### src/rtl/leaf_fifo_feeder.sv
// Write-side front end of the merger tree: slices a sorted stream into runs and deals them round-robin into per-leaf FWFT FIFOs.
// Optional run terminators (a 32'h0 word after each run) are enabled by defining LEAF_FEEDER_TERM_EN.
module leaf_fifo_feeder #(
  parameter int L       = 2,
  parameter int RUN_LEN = 4,
  parameter int DEPTH   = 8,
  localparam int NL     = 2 * L,
  localparam int SEL_W  = (NL > 1) ? $clog2(NL) : 1
) (
  input  logic                 i_clk,
  input  logic                 i_rst_n,
  input  logic [31:0]          i_data,
  input  logic                 i_valid,
  output logic                 o_ready,
  input  logic [NL-1:0]        i_fifo_read,
  output logic [32*NL-1:0]     o_fifo,
  output logic [NL-1:0]        o_fifo_empty,
  output logic [SEL_W-1:0]     o_leaf_sel,
  output logic                 o_run_done
);

  localparam int DATA_W = 32;
  localparam int PTR_W  = $clog2(DEPTH);
  localparam int CNT_W  = PTR_W + 1;
  localparam int RC_W   = (RUN_LEN > 1) ? $clog2(RUN_LEN) : 1;

`ifdef LEAF_FEEDER_TERM_EN
  typedef enum logic {ST_DATA, ST_TERM} state_t;
  state_t state_q, state_d;
`endif

  logic [SEL_W-1:0]  sel_q, sel_d;
  logic [RC_W-1:0]   wcnt_q, wcnt_d;
  logic              run_done_q, run_done_d;
  logic [NL-1:0]     primed_q, primed_d;
  logic [CNT_W-1:0]  cnt_q [NL];
  logic [CNT_W-1:0]  cnt_d [NL];
  logic [PTR_W-1:0]  wr_ptr_q [NL];
  logic [PTR_W-1:0]  wr_ptr_d [NL];
  logic [PTR_W-1:0]  rd_ptr_q [NL];
  logic [PTR_W-1:0]  rd_ptr_d [NL];
  logic [DATA_W-1:0] mem_q [NL][DEPTH];

  logic [NL-1:0]     full, empty, wr_en, rd_en;
  logic [DATA_W-1:0] wr_data;
  logic              write, accept, last_word, leaf_full;

  function automatic logic [SEL_W-1:0] next_leaf(input logic [SEL_W-1:0] s);
    return (s == SEL_W'(NL - 1)) ? '0 : s + SEL_W'(1);
  endfunction

  always_comb begin
    for (int k = 0; k < NL; k++) begin
      full[k]  = (cnt_q[k] == CNT_W'(DEPTH));
      empty[k] = (cnt_q[k] == '0);
    end
  end

  assign leaf_full = full[sel_q];
  assign last_word = (wcnt_q == RC_W'(RUN_LEN - 1));

  // Run sequencing: word counter, leaf selection and run-done pulse
`ifdef LEAF_FEEDER_TERM_EN
  always_comb begin
    state_d    = state_q;
    sel_d      = sel_q;
    wcnt_d     = wcnt_q;
    run_done_d = 1'b0;
    wr_data    = i_data;
    o_ready    = ~leaf_full & (state_q == ST_DATA);
    accept     = i_valid & o_ready;
    write      = accept;
    case (state_q)
      ST_DATA: begin
        if (accept) begin
          if (last_word) begin
            wcnt_d  = '0;
            state_d = ST_TERM;
          end else begin
            wcnt_d = wcnt_q + RC_W'(1);
          end
        end
      end
      ST_TERM: begin
        // The terminator waits for space in the same leaf the run went to
        if (!leaf_full) begin
          write      = 1'b1;
          wr_data    = '0;
          sel_d      = next_leaf(sel_q);
          run_done_d = 1'b1;
          state_d    = ST_DATA;
        end
      end
      default: state_d = ST_DATA;
    endcase
  end
`else
  always_comb begin
    sel_d      = sel_q;
    wcnt_d     = wcnt_q;
    run_done_d = 1'b0;
    wr_data    = i_data;
    o_ready    = ~leaf_full;
    accept     = i_valid & o_ready;
    write      = accept;
    if (accept) begin
      if (last_word) begin
        wcnt_d     = '0;
        sel_d      = next_leaf(sel_q);
        run_done_d = 1'b1;
      end else begin
        wcnt_d = wcnt_q + RC_W'(1);
      end
    end
  end
`endif

  // Per-leaf FIFO bookkeeping; reads on an empty leaf are dropped here
  always_comb begin
    o_fifo = '0;
    for (int k = 0; k < NL; k++) begin
      wr_en[k]    = write & (sel_q == SEL_W'(k));
      rd_en[k]    = i_fifo_read[k] & ~empty[k];
      cnt_d[k]    = cnt_q[k];
      wr_ptr_d[k] = wr_ptr_q[k];
      rd_ptr_d[k] = rd_ptr_q[k];
      primed_d[k] = primed_q[k] | wr_en[k];
      if (wr_en[k] && !rd_en[k]) begin
        cnt_d[k] = cnt_q[k] + CNT_W'(1);
      end else if (!wr_en[k] && rd_en[k]) begin
        cnt_d[k] = cnt_q[k] - CNT_W'(1);
      end
      if (wr_en[k]) begin
        wr_ptr_d[k] = wr_ptr_q[k] + PTR_W'(1);
      end
      if (rd_en[k]) begin
        rd_ptr_d[k] = rd_ptr_q[k] + PTR_W'(1);
      end
      // Storage is not reset, so a leaf shows zero until it is first written
      o_fifo[DATA_W*k +: DATA_W] = primed_q[k] ? mem_q[k][rd_ptr_q[k]] : '0;
    end
  end

  always_ff @(posedge i_clk) begin
    if (!i_rst_n) begin
      sel_q      <= '0;
      wcnt_q     <= '0;
      run_done_q <= 1'b0;
      primed_q   <= '0;
      for (int k = 0; k < NL; k++) begin
        cnt_q[k]    <= '0;
        wr_ptr_q[k] <= '0;
        rd_ptr_q[k] <= '0;
      end
`ifdef LEAF_FEEDER_TERM_EN
      state_q    <= ST_DATA;
`endif
    end else begin
      sel_q      <= sel_d;
      wcnt_q     <= wcnt_d;
      run_done_q <= run_done_d;
      primed_q   <= primed_d;
      for (int k = 0; k < NL; k++) begin
        cnt_q[k]    <= cnt_d[k];
        wr_ptr_q[k] <= wr_ptr_d[k];
        rd_ptr_q[k] <= rd_ptr_d[k];
      end
`ifdef LEAF_FEEDER_TERM_EN
      state_q    <= state_d;
`endif
    end
  end

  always_ff @(posedge i_clk) begin
    for (int k = 0; k < NL; k++) begin
      if (wr_en[k] && i_rst_n) begin
        mem_q[k][wr_ptr_q[k]] <= wr_data;
      end
    end
  end

  assign o_fifo_empty = empty;
  assign o_leaf_sel   = sel_q;
  assign o_run_done   = run_done_q;

endmodule

### config.mk
export PLATFORM = asap7
export DESIGN_NAME = leaf_fifo_feeder
export DESIGN_NICKNAME = d
export VERILOG_FILES = /design/src/rtl/leaf_fifo_feeder.sv
export SDC_FILE = /design/constraint.sdc
export NUM_CORES = 1
export LEC_CHECK = 0
export BUFFER_PORTS_ARGS = -buffer_cell BUFx2_ASAP7_75t_R
export CAP_MARGIN = 20
export CORE_ASPECT_RATIO = 0.6
export CORE_MARGIN = 1
export CORE_UTILIZATION = 45
export CORNER = BC
export CTS_CLUSTER_DIAMETER = 25
export DETAILED_ROUTE_END_ITERATION = 8
export PLACE_DENSITY = 0.67
export SLEW_MARGIN = 5
export SYNTH_ARGS = -nofsm -noshare
export SYNTH_HDL_FRONTEND = slang
export SYNTH_SLANG_ARGS = --single-unit
export TNS_END_PERCENT = 100
### constraint.sdc
# times in ps, capacitances in fF
create_clock -name i_clk -period 290 [get_ports i_clk]
set_clock_uncertainty 20 [all_clocks]
set_input_delay 43.5 -clock i_clk [delete_from_list [all_inputs] [get_ports i_clk]]
set_output_delay 43.5 -clock i_clk [all_outputs]
set_load 3 [all_outputs]
### asap7_excerpts/config.mk
# Excerpt of asap7/config.mk
# The design's config.mk overrides what is set with ?=.
export DONT_USE_CELLS          = *x1p*_ASAP7* *xp*_ASAP7*
export DONT_USE_CELLS          += SDF* ICG*
export MIN_ROUTING_LAYER       ?= M2
export MIN_CLK_ROUTING_LAYER   ?= M4
export MAX_ROUTING_LAYER       ?= M7
### asap7_excerpts/tech.lef
# Excerpt of asap7/lef/asap7_tech_1x_201209.lef
LAYER M2
  TYPE ROUTING ;
  DIRECTION HORIZONTAL ;
  WIDTH 0.018 ;
  PITCH 0.045 0.036 ;
END M2
LAYER M3
  TYPE ROUTING ;
  DIRECTION VERTICAL ;
  PITCH 0.036 ;
  WIDTH 0.018 ;
END M3
LAYER M4
  TYPE ROUTING ;
  DIRECTION HORIZONTAL ;
  PITCH 0.048 ;
  WIDTH 0.024 ;
END M4
LAYER M5
  TYPE ROUTING ;
  DIRECTION VERTICAL ;
  PITCH 0.048 ;
  WIDTH 0.024 ;
END M5
LAYER M6
  TYPE ROUTING ;
  DIRECTION HORIZONTAL ;
  PITCH 0.064 ;
  WIDTH 0.032 ;
END M6
LAYER M7
  TYPE ROUTING ;
  DIRECTION VERTICAL ;
  PITCH 0.064 ;
  WIDTH 0.032 ;
  TYPE ROUTING ;
  DIRECTION VERTICAL ;
END M7
# Excerpt of asap7/lef/asap7sc7p5t_28_R_1x_220121a.lef
SITE asap7sc7p5t
  CLASS CORE ;
  SIZE 0.054 BY 0.270 ;
END asap7sc7p5t
### asap7_excerpts/setRC.tcl
# Excerpt of asap7/setRC.tcl
# Resistance in kohm and capacitance in fF, per um of wire. Final timing uses extracted values instead.
set_layer_rc -layer M2 -resistance 4.62311E-02 -capacitance 1.84542E-01
set_layer_rc -layer M3 -resistance 3.63251E-02 -capacitance 1.53955E-01
set_layer_rc -layer M4 -resistance 2.03083E-02 -capacitance 1.89434E-01
set_layer_rc -layer M5 -resistance 1.93005E-02 -capacitance 1.71593E-01
set_layer_rc -layer M6 -resistance 1.18619E-02 -capacitance 1.76146E-01
set_layer_rc -layer M7 -resistance 1.25311E-02 -capacitance 1.47030E-01
set_wire_rc -signal -resistance 3.23151E-02 -capacitance 1.73323E-01
set_wire_rc -clock -resistance 5.13971E-02 -capacitance 1.44549E-01
### asap7_excerpts/cells.lib
/* Excerpt of the cell library that the flow read, with its values unchanged. Cells: for some kinds
   of gate, the type with the most total area after synthesis. Some cells of the worst setup path
   after synthesis are included. Delay tables are given for some arcs of that path, cut to the rows
   and columns near its slews and loads. Where several tables fit an arc's edges, the slowest sets
   its delay; tables that set no delay on this path are left out. Units and nominal conditions, the
   same in each file, are given once. Other cells, attributes and tables are omitted. */
/* asap7/lib/NLDM/asap7sc7p5t_AO_RVT_FF_nldm_211120.lib.gz */
library (asap7sc7p5t_AO_RVT_FF_nldm_211120) {
  delay_model : table_lookup;
  capacitive_load_unit (1,ff);
  leakage_power_unit : "1pW";
  time_unit : "1ps";
  voltage_unit : "1V";
  nom_temperature : 0;
  nom_voltage : 0.77;
  operating_conditions (PVT_0P77V_0C) {
    process : 1;
    temperature : 0;
    voltage : 0.77;
  }
  cell (AO21x1_ASAP7_75t_R) {
    area : 0.08748;
    leakage_power () {
      value : 82.0151;
    }
    pin (Y) {
      direction : output;
      function : "(A1 * A2) + (B)";
    }
    pin (A1) {
      direction : input;
      capacitance : 0.620008;
      rise_capacitance : 0.620008;
      fall_capacitance : 0.611597;
    }
    pin (A2) {
      direction : input;
      capacitance : 0.634173;
      rise_capacitance : 0.634173;
      fall_capacitance : 0.634001;
    }
    pin (B) {
      direction : input;
      capacitance : 0.634463;
      rise_capacitance : 0.626818;
      fall_capacitance : 0.634463;
    }
  }
}
/* asap7/lib/NLDM/asap7sc7p5t_INVBUF_RVT_FF_nldm_220122.lib.gz */
library (asap7sc7p5t_INVBUF_RVT_FF_nldm_211120) {
  lu_table_template (delay_template_7x7_x1) {
    variable_1 : input_net_transition;
    variable_2 : total_output_net_capacitance;
  }
  cell (BUFx2_ASAP7_75t_R) {
    area : 0.0729;
    pin (Y) {
      direction : output;
      function : "A";
      timing () {
        related_pin : "A";
        timing_sense : positive_unate;
        timing_type : combinational;
        cell_rise (delay_template_7x7_x1) {
          index_1 ("5, 10");
          index_2 ("5.76, 11.52");
          values ( \
            "19.2469, 27.0069", \
            "20.7855, 28.5441" \
          );
        }
      }
    }
    pin (A) {
      direction : input;
      capacitance : 0.577042;
      rise_capacitance : 0.577042;
      fall_capacitance : 0.576706;
    }
  }
}
/* asap7/lib/NLDM/asap7sc7p5t_OA_RVT_FF_nldm_211120.lib.gz */
library (asap7sc7p5t_OA_RVT_FF_nldm_211120) {
  cell (OA211x2_ASAP7_75t_R) {
    area : 0.11664;
    leakage_power () {
      value : 109.87;
    }
    pin (Y) {
      direction : output;
      function : "(A1 * B * C) + (A2 * B * C)";
    }
    pin (A1) {
      direction : input;
      capacitance : 0.541166;
      rise_capacitance : 0.536639;
      fall_capacitance : 0.541166;
    }
    pin (A2) {
      direction : input;
      capacitance : 0.570419;
      rise_capacitance : 0.570067;
      fall_capacitance : 0.570419;
    }
    pin (B) {
      direction : input;
      capacitance : 0.437017;
      rise_capacitance : 0.437017;
      fall_capacitance : 0.430291;
    }
    pin (C) {
      direction : input;
      capacitance : 0.447261;
      rise_capacitance : 0.447261;
      fall_capacitance : 0.439142;
    }
  }
}
/* asap7/lib/NLDM/asap7sc7p5t_SIMPLE_RVT_FF_nldm_211120.lib.gz */
library (asap7sc7p5t_SIMPLE_RVT_FF_nldm_250407) {
  lu_table_template (delay_template_7x7) {
    variable_1 : input_net_transition;
    variable_2 : total_output_net_capacitance;
  }
  cell (AND4x1_ASAP7_75t_R) {
    area : 0.10206;
    pin (Y) {
      direction : output;
      function : "(A * B * C * D)";
      timing () {
        related_pin : "B";
        timing_sense : positive_unate;
        timing_type : combinational;
        cell_rise (delay_template_7x7) {
          index_1 ("20, 40, 80");
          index_2 ("2.88, 5.76");
          values ( \
            "30.9288, 39.3194", \
            "34.2178, 42.7747", \
            "38.9708, 47.5331" \
          );
        }
      }
    }
    pin (A) {
      direction : input;
      capacitance : 0.65759;
      rise_capacitance : 0.656388;
      fall_capacitance : 0.65759;
    }
    pin (B) {
      direction : input;
      capacitance : 0.613859;
      rise_capacitance : 0.613859;
      fall_capacitance : 0.603316;
    }
    pin (C) {
      direction : input;
      capacitance : 0.612111;
      rise_capacitance : 0.612111;
      fall_capacitance : 0.600632;
    }
    pin (D) {
      direction : input;
      capacitance : 0.630056;
      rise_capacitance : 0.630056;
      fall_capacitance : 0.617848;
    }
  }
  cell (FAx1_ASAP7_75t_R) {
    area : 0.20412;
    pin (CON) {
      direction : output;
      function : "(!A * !B) + (!A * !CI) + (!B * !CI)";
      timing () {
        related_pin : "CI";
        timing_sense : negative_unate;
        timing_type : combinational;
        when : "(A * !B)";
        cell_fall (delay_template_7x7) {
          index_1 ("5, 10, 20");
          index_2 ("1.44, 2.88, 5.76");
          values ( \
            "14.0294, 19.9788, 31.7355", \
            "15.5025, 21.48, 33.2613", \
            "18.5059, 24.4997, 36.3204" \
          );
        }
      }
    }
    pin (SN) {
      direction : output;
      function : "(A * B * !CI) + (A * !B * CI) + (!A * B * CI) + (!A * !B * !CI)";
    }
    pin (A) {
      direction : input;
      capacitance : 2.04328;
      rise_capacitance : 2.04328;
      fall_capacitance : 2.0414;
    }
    pin (B) {
      direction : input;
      capacitance : 2.24198;
      rise_capacitance : 2.23871;
      fall_capacitance : 2.24198;
    }
    pin (CI) {
      direction : input;
      capacitance : 1.65129;
      rise_capacitance : 1.64904;
      fall_capacitance : 1.65129;
    }
  }
  cell (NAND2x1_ASAP7_75t_R) {
    area : 0.08748;
    cell_leakage_power : 73.0228;
    leakage_power () {
      value : 73.0228;
    }
    pin (Y) {
      direction : output;
      function : "(!A) + (!B)";
    }
    pin (A) {
      direction : input;
      capacitance : 1.07898;
      rise_capacitance : 1.07898;
      fall_capacitance : 1.04531;
    }
    pin (B) {
      direction : input;
      capacitance : 1.08055;
      rise_capacitance : 1.07894;
      fall_capacitance : 1.08055;
    }
  }
  cell (NOR2x1_ASAP7_75t_R) {
    area : 0.08748;
    cell_leakage_power : 45.8729;
    leakage_power () {
      value : 45.8729;
    }
    pin (Y) {
      direction : output;
      function : "(!A * !B)";
      timing () {
        related_pin : "B";
        timing_sense : negative_unate;
        timing_type : combinational;
        cell_rise (delay_template_7x7) {
          index_1 ("10, 20");
          index_2 ("1.44, 2.88, 5.76");
          values ( \
            "9.4301, 13.2457, 20.7021", \
            "11.9025, 16.3684, 23.8618" \
          );
        }
      }
    }
    pin (A) {
      direction : input;
      capacitance : 1.08944;
      rise_capacitance : 1.05275;
      fall_capacitance : 1.08944;
    }
    pin (B) {
      direction : input;
      capacitance : 1.10419;
      rise_capacitance : 1.10419;
      fall_capacitance : 1.10223;
    }
  }
  cell (OR3x1_ASAP7_75t_R) {
    area : 0.08748;
    pin (Y) {
      direction : output;
      function : "(A) + (B) + (C)";
      timing () {
        related_pin : "C";
        timing_sense : positive_unate;
        timing_type : combinational;
        cell_rise (delay_template_7x7) {
          index_1 ("10, 20");
          index_2 ("0.72, 1.44");
          values ( \
            "12.4113, 14.5187", \
            "14.7393, 16.8763" \
          );
        }
      }
    }
    pin (A) {
      direction : input;
      capacitance : 0.653695;
      rise_capacitance : 0.653695;
      fall_capacitance : 0.652467;
    }
    pin (B) {
      direction : input;
      capacitance : 0.613187;
      rise_capacitance : 0.60146;
      fall_capacitance : 0.613187;
    }
    pin (C) {
      direction : input;
      capacitance : 0.646268;
      rise_capacitance : 0.633163;
      fall_capacitance : 0.646268;
    }
  }
  cell (OR4x1_ASAP7_75t_R) {
    area : 0.10206;
    pin (Y) {
      direction : output;
      function : "(A) + (B) + (C) + (D)";
      timing () {
        related_pin : "C";
        timing_sense : positive_unate;
        timing_type : combinational;
        cell_fall (delay_template_7x7) {
          index_1 ("20, 40, 80");
          index_2 ("0.72, 1.44, 2.88");
          values ( \
            "27.6714, 30.5369, 35.2469", \
            "30.6466, 33.6204, 38.3894", \
            "35.292, 38.3431, 43.2666" \
          );
        }
      }
    }
    pin (A) {
      direction : input;
      capacitance : 0.65693;
      rise_capacitance : 0.65693;
      fall_capacitance : 0.65538;
    }
    pin (B) {
      direction : input;
      capacitance : 0.613645;
      rise_capacitance : 0.602144;
      fall_capacitance : 0.613645;
    }
    pin (C) {
      direction : input;
      capacitance : 0.612334;
      rise_capacitance : 0.599666;
      fall_capacitance : 0.612334;
    }
    pin (D) {
      direction : input;
      capacitance : 0.630443;
      rise_capacitance : 0.61667;
      fall_capacitance : 0.630443;
    }
  }
}
/* asap7/lib/NLDM/asap7sc7p5t_SEQ_RVT_FF_nldm_220123.lib */
library (asap7sc7p5t_SEQ_RVT_FF_nldm_220123) {
  lu_table_template (delay_template_7x7) {
    variable_1 : input_net_transition;
    variable_2 : total_output_net_capacitance;
  }
  cell (DFFHQNx1_ASAP7_75t_R) {
    area : 0.2916;
    leakage_power () {
      value : 150.698;
    }
    pin (QN) {
      direction : output;
      function : "IQN";
      timing () {
        related_pin : "CLK";
        timing_sense : non_unate;
        timing_type : rising_edge;
        cell_rise (delay_template_7x7) {
          index_1 ("5, 10");
          index_2 ("5.76, 11.52");
          values ( \
            "51.6495, 67.6078", \
            "53.2093, 69.1807" \
          );
        }
      }
    }
    pin (CLK) {
      direction : input;
      capacitance : 0.52201;
      rise_capacitance : 0.517449;
      fall_capacitance : 0.52201;
    }
    pin (D) {
      direction : input;
      capacitance : 0.62135;
      rise_capacitance : 0.62135;
      fall_capacitance : 0.619256;
    }
    ff (IQN,IQNN) {
      clocked_on : "CLK";
      next_state : "!D";
    }
  }
}
The excerpt's cells in the synthesized netlist
{"lib_cell": "DFFHQNx1", "n": 1073, "area_um2": 312.887}
{"lib_cell": "NAND2x1", "n": 938, "area_um2": 82.056}
{"lib_cell": "OA211x2", "n": 523, "area_um2": 61.003}
{"lib_cell": "NOR2x1", "n": 596, "area_um2": 52.138}
{"lib_cell": "AO21x1", "n": 552, "area_um2": 48.289}
{"lib_cell": "BUFx2", "n": 409, "area_um2": 29.816}
{"lib_cell": "OR3x1", "n": 273, "area_um2": 23.882}
{"lib_cell": "AND4x1", "n": 14, "area_um2": 1.429}
{"lib_cell": "FAx1", "n": 4, "area_um2": 0.816}
{"lib_cell": "OR4x1", "n": 5, "area_um2": 0.510}
{"lib_cell": "other types (24)", "n": 1469, "area_um2": 121.320}
{"lib_cell": "total", "n": 5856, "area_um2": 734.147}

Cell delays on the worst setup path before layout
No wires, ideal clock.
{"block": "synth_path_start", "path_type": "register to register", "launch_clk_at_ps": 0.0}
{"lib_cell": "DFFHQNx1", "arc": "CLK->QN", "edges": "rise->rise", "input_slew_ps": 0.0, "output_load_fF": 5.93, "cell_delay_ps": 50.5}
{"lib_cell": "AND4x1", "arc": "B->Y", "edges": "rise->rise", "input_slew_ps": 42.9, "output_load_fF": 4.19, "cell_delay_ps": 38.5}
{"lib_cell": "OR2x2", "arc": "B->Y", "edges": "rise->rise", "input_slew_ps": 31.0, "output_load_fF": 0.58, "cell_delay_ps": 18.5}
{"lib_cell": "BUFx2", "arc": "A->Y", "edges": "rise->rise", "input_slew_ps": 6.1, "output_load_fF": 6.28, "cell_delay_ps": 20.3}
{"lib_cell": "AND2x2", "arc": "B->Y", "edges": "rise->rise", "input_slew_ps": 21.5, "output_load_fF": 1.65, "cell_delay_ps": 19.3}
{"lib_cell": "FAx1", "arc": "CI->CON", "edges": "rise->fall", "input_slew_ps": 9.4, "output_load_fF": 3.29, "cell_delay_ps": 22.9}
{"lib_cell": "OR4x1", "arc": "C->Y", "edges": "fall->fall", "input_slew_ps": 44.7, "output_load_fF": 1.10, "cell_delay_ps": 32.8}
{"lib_cell": "NOR2x1", "arc": "B->Y", "edges": "fall->rise", "input_slew_ps": 12.5, "output_load_fF": 1.71, "cell_delay_ps": 10.8}
{"lib_cell": "OR3x1", "arc": "C->Y", "edges": "rise->rise", "input_slew_ps": 14.7, "output_load_fF": 0.61, "cell_delay_ps": 13.2}
{"lib_cell": "AND3x1", "arc": "B->Y", "edges": "rise->rise", "input_slew_ps": 6.6, "output_load_fF": 0.62, "cell_delay_ps": 16.7}
{"block": "synth_capture", "arrival_ps": 243.6, "t_required_ps": 254.7, "path_slack_ps": 11.1}

==> out/results.tsv <==
stage	metric	value	unit
route	ant_nets	0	
floorplanning	die_y	33.3	µm
floorplanning	ios	175	
clock_network	clkSinkCount	1073	
route	finalWirelength	17.3	mm
global_routing	grt_use_m2	0.303	
logic_synthesis	avgSynthCellArea	0.125	µm²
floorplanning	coreArea	0.00162	mm²
layout	diodes	0	
power_and_ir_drop	max-vdd-ir-drop	0.0110	V
power_and_ir_drop	internal-power	12.4	mW
setup_path	cp.required	227	ps
layout	final_common_cell	DFFHQNx1	
sta	finalCriticalPeriod	353	ps
sta	tightest_slew	190	ps
power_and_ir_drop	power	17.4	mW
layout	nFillCells	7698	
route	firstDrtPassIters	4	
logic_synthesis	synthCells	5856	
layout	syn2layout_area_growth	10.1	%
layout	fin_cells	6362	
layout	ff_latch_area	313	µm²
layout	nets	6017	
power_and_ir_drop	cellLeakagePower	616	nW
logic_synthesis	ys_seq_area_frac	0.426	
logic_synthesis	syn-cell-area	734	µm²
min_path	min_path_type	input port to flip-flop	
power_and_ir_drop	power_density	21500	mW/mm²
global_routing	grt_pass1_vias	42900	
global_routing	grt_util_all_layers	0.109	
sta	timing.final.ws_setup	-62.8	ps
logic_synthesis	synthDistinctLibCells	34	
placed_design	gp_congestion	0.563	
clock_network	ctsRootBufferMaster	BUFx16f	
placed_design	hpwl	10.7	mm
layout	final_util	0.499	
power_and_ir_drop	seq_power_share	0.397	
logic_synthesis	async_reset_ff_frac	0	
sta	hold_viol	0	
logic_synthesis	ys_ff_latch	1073	
logic_synthesis	yosysWarnings	1	
placed_design	post-place-cells	6056	
setup_path	arrival	289	ps
run	drv_cap	0	
global_routing	overflow	0	
placed_design	dpl-instance-area	738	µm²
layout	final_layout_size_suffix_gt1_frac	0.308	
clock_network	numCtsBuffers	50	
status	run_status	complete, but fails checks	
floorplanning	fp-row-count	115	
sta	fmax	2.83	GHz
clock_network	htreeDepth	2	
sta	maxSlewViolCount	0	
layout	design_area	808	µm²
power_and_ir_drop	sw_frac_of_total	0.290	
global_routing	grt_busiest_layer	M2	
route	num_vias	51200	
clock_network	cts.reportedPaths.clkPinSlew	22	ps
placed_design	portBuffers	174	
floorplanning	initial_core_util	0.454	
global_routing	grt_max_degree	49	
logic_synthesis	synth_nets	5899	
floorplanning	fp.dieW	54.1	µm
route	wl_per_cell	2.72	µm
setup_path	crit_type	flip-flop to output pin	
route	drt_iter0_drc	1105	
power_and_ir_drop	p_comb_frac	0.332	
clock_network	clockBufferDepth	3	
floorplanning	die_area	0.00180	mm²
setup_path	path_max_fanout	8	
setup_path	cp-end-kind	output pin	
global_routing	grt_use_m4	0.0243	
sta	post-route-period-util	1.22	
logic_synthesis	synthFlopType	DFFHQNx1	
clock_network	tritoncts	done	
global_routing	grt_use_m3	0.197	
sta	fin_hold_ws	9.77	ps
status	failed_checks	negative setup slack	
layout	multi_input_area	356	µm²
setup_path	critPathLaunchType	flip-flop	
power_and_ir_drop	switchingPower	5.04	mW
route	avgViaCountPerCell	8.05	
sta	rsz0062_at_grt	true	
layout	final_cell_mix	DFFHQNx1, NAND2x1, NOR2x1, INVx1, AO21x1	
sta	slew-limit-headroom	0.407	
sta	setup_viol_count_final	129	
route	drc_errors	0	
global_routing	grt_pass1_wl	25.1	mm
clock_network	clock_latency	80	ps
power_and_ir_drop	clock_power_share	0.272	
==> what timing repair did <==
item / in CTS / in global routing
hold buffers: 62 / 0
pin swaps: 68 / 102
setup buffers: 27 / 37
resized for setup: 350 / 178
gates cloned: 59 / 33
endpoints found under the hold margin: 507 / 0
endpoints found under the setup margin: 129 / 129
==> state kept, by name (all words and copies together) (netlist names) <==
signal	flops
primed_q	4
wr_ptr_q	12
rd_ptr_q	12
o_leaf_sel	2
wcnt_q	2
mem_q	1024
cnt_q	16
o_run_done	1
==> routing by layer <==
metal / wire length (µm) / vias up / part of all wire
M7: 0 / - / 0
M6: 2 / 0 / 0.00012
M5: 282 / 2 / 0.016
M4: 1980 / 244 / 0.11
M3: 7430 / 3101 / 0.43
M2: 7600 / 28500 / 0.44
M1: - / 19400 / -
==> cell families after synthesis <==
kind of cell,synth area share
fa+ha+maj,0.00111
buf+inv,0.0951
flops,0.426
compound gates,0.222
simple gates,0.251
xor+xnor,0.00415
==> worst max-delay path, cell delays in order, from the launching register on <==
cell and delay (ps):
DFFHQNx3 51, BUFx6f 17, BUFx12f 14, BUFx12f 13, BUFx3 18, NAND2x1 6
OA211x2 29, OR3x1 21, AND3x1 14, BUFx3 16
==> cell type report <==
type,instances,area share
Sequential cell,1073,0.387
Inverter,558,0.0303
Multi-Input combinational cell,3681,0.440
Timing Repair Buffer,610,0.0946
Clock buffer,75,0.0322
Tap cell,347,0.0125
Clock inverter,18,0.00251
==> synth_stat cells, types with 2 or more instances <==
cell type	count	area [µm²]
XOR2x2	3	0.481
OA211x2	523	61.0
AND2x2	24	2.10
OAI21x1	42	4.90
OR3x1	273	23.9
XNOR2x2	16	2.57
BUFx3	103	9.01
OR4x1	5	0.510
AND3x1	154	13.5
OR5x1	11	1.28
BUFx12f	17	4.46
AO21x1	552	48.3
BUFx2	409	29.8
OA21x2	397	40.5
DFFHQNx1	1073	313
AOI21x1	9	1.05
NOR2x2	21	3.06
NAND2x1	938	82.1
NOR2x1	596	52.1
AO211x2	2	0.467
INVx1	556	24.3
AO21x2	68	6.94
NAND3x1	7	1.12
AND5x1	10	1.17
BUFx4f	4	0.467
AND5x2	5	1.46
OR2x2	5	0.437
FAx1	4	0.816
BUFx6f	11	1.60
AND4x1	14	1.43
==> worst paths after layout <==
check	from	to	slack (ps)	cells after the start
worst max-delay path	rd_ptr_q[0][0]	o_fifo[20]	-63	9
worst min-delay path	i_data[17]	mem_q[3][17]	10	3
worst max register to register	o_leaf_sel[0]	mem_q[0][163]	5	7
worst min register to register	mem_q[1][94]	mem_q[1][94]	15	1
==> power by group through the flow <==
stage / Clock [mW] / Combinational, mW / Sequential (mW)
2_1_floorplan: 0 / 3.78 / 7.04
3_3_place_gp: 0 / 4.25 / 7.10
3_5_place_dp: 0 / 4.27 / 7.10
4_1_cts: 4.75 / 5.17 / 6.89
5_1_grt: 4.91 / 5.97 / 6.92
6_report: 4.73 / 5.77 / 6.90
==> per-stage QoR <==
step	setup TNS [ps]	setup WS, ps
6_report	-6173	-62.8
5_1_grt	-7686	-70.7
4_1_cts	-7086	-64.6
3_5_place_dp	0	17.0
3_3_place_gp	0	18.3
2_1_floorplan	0	11.1
Note: power is estimated with default switching activity, not from simulation.
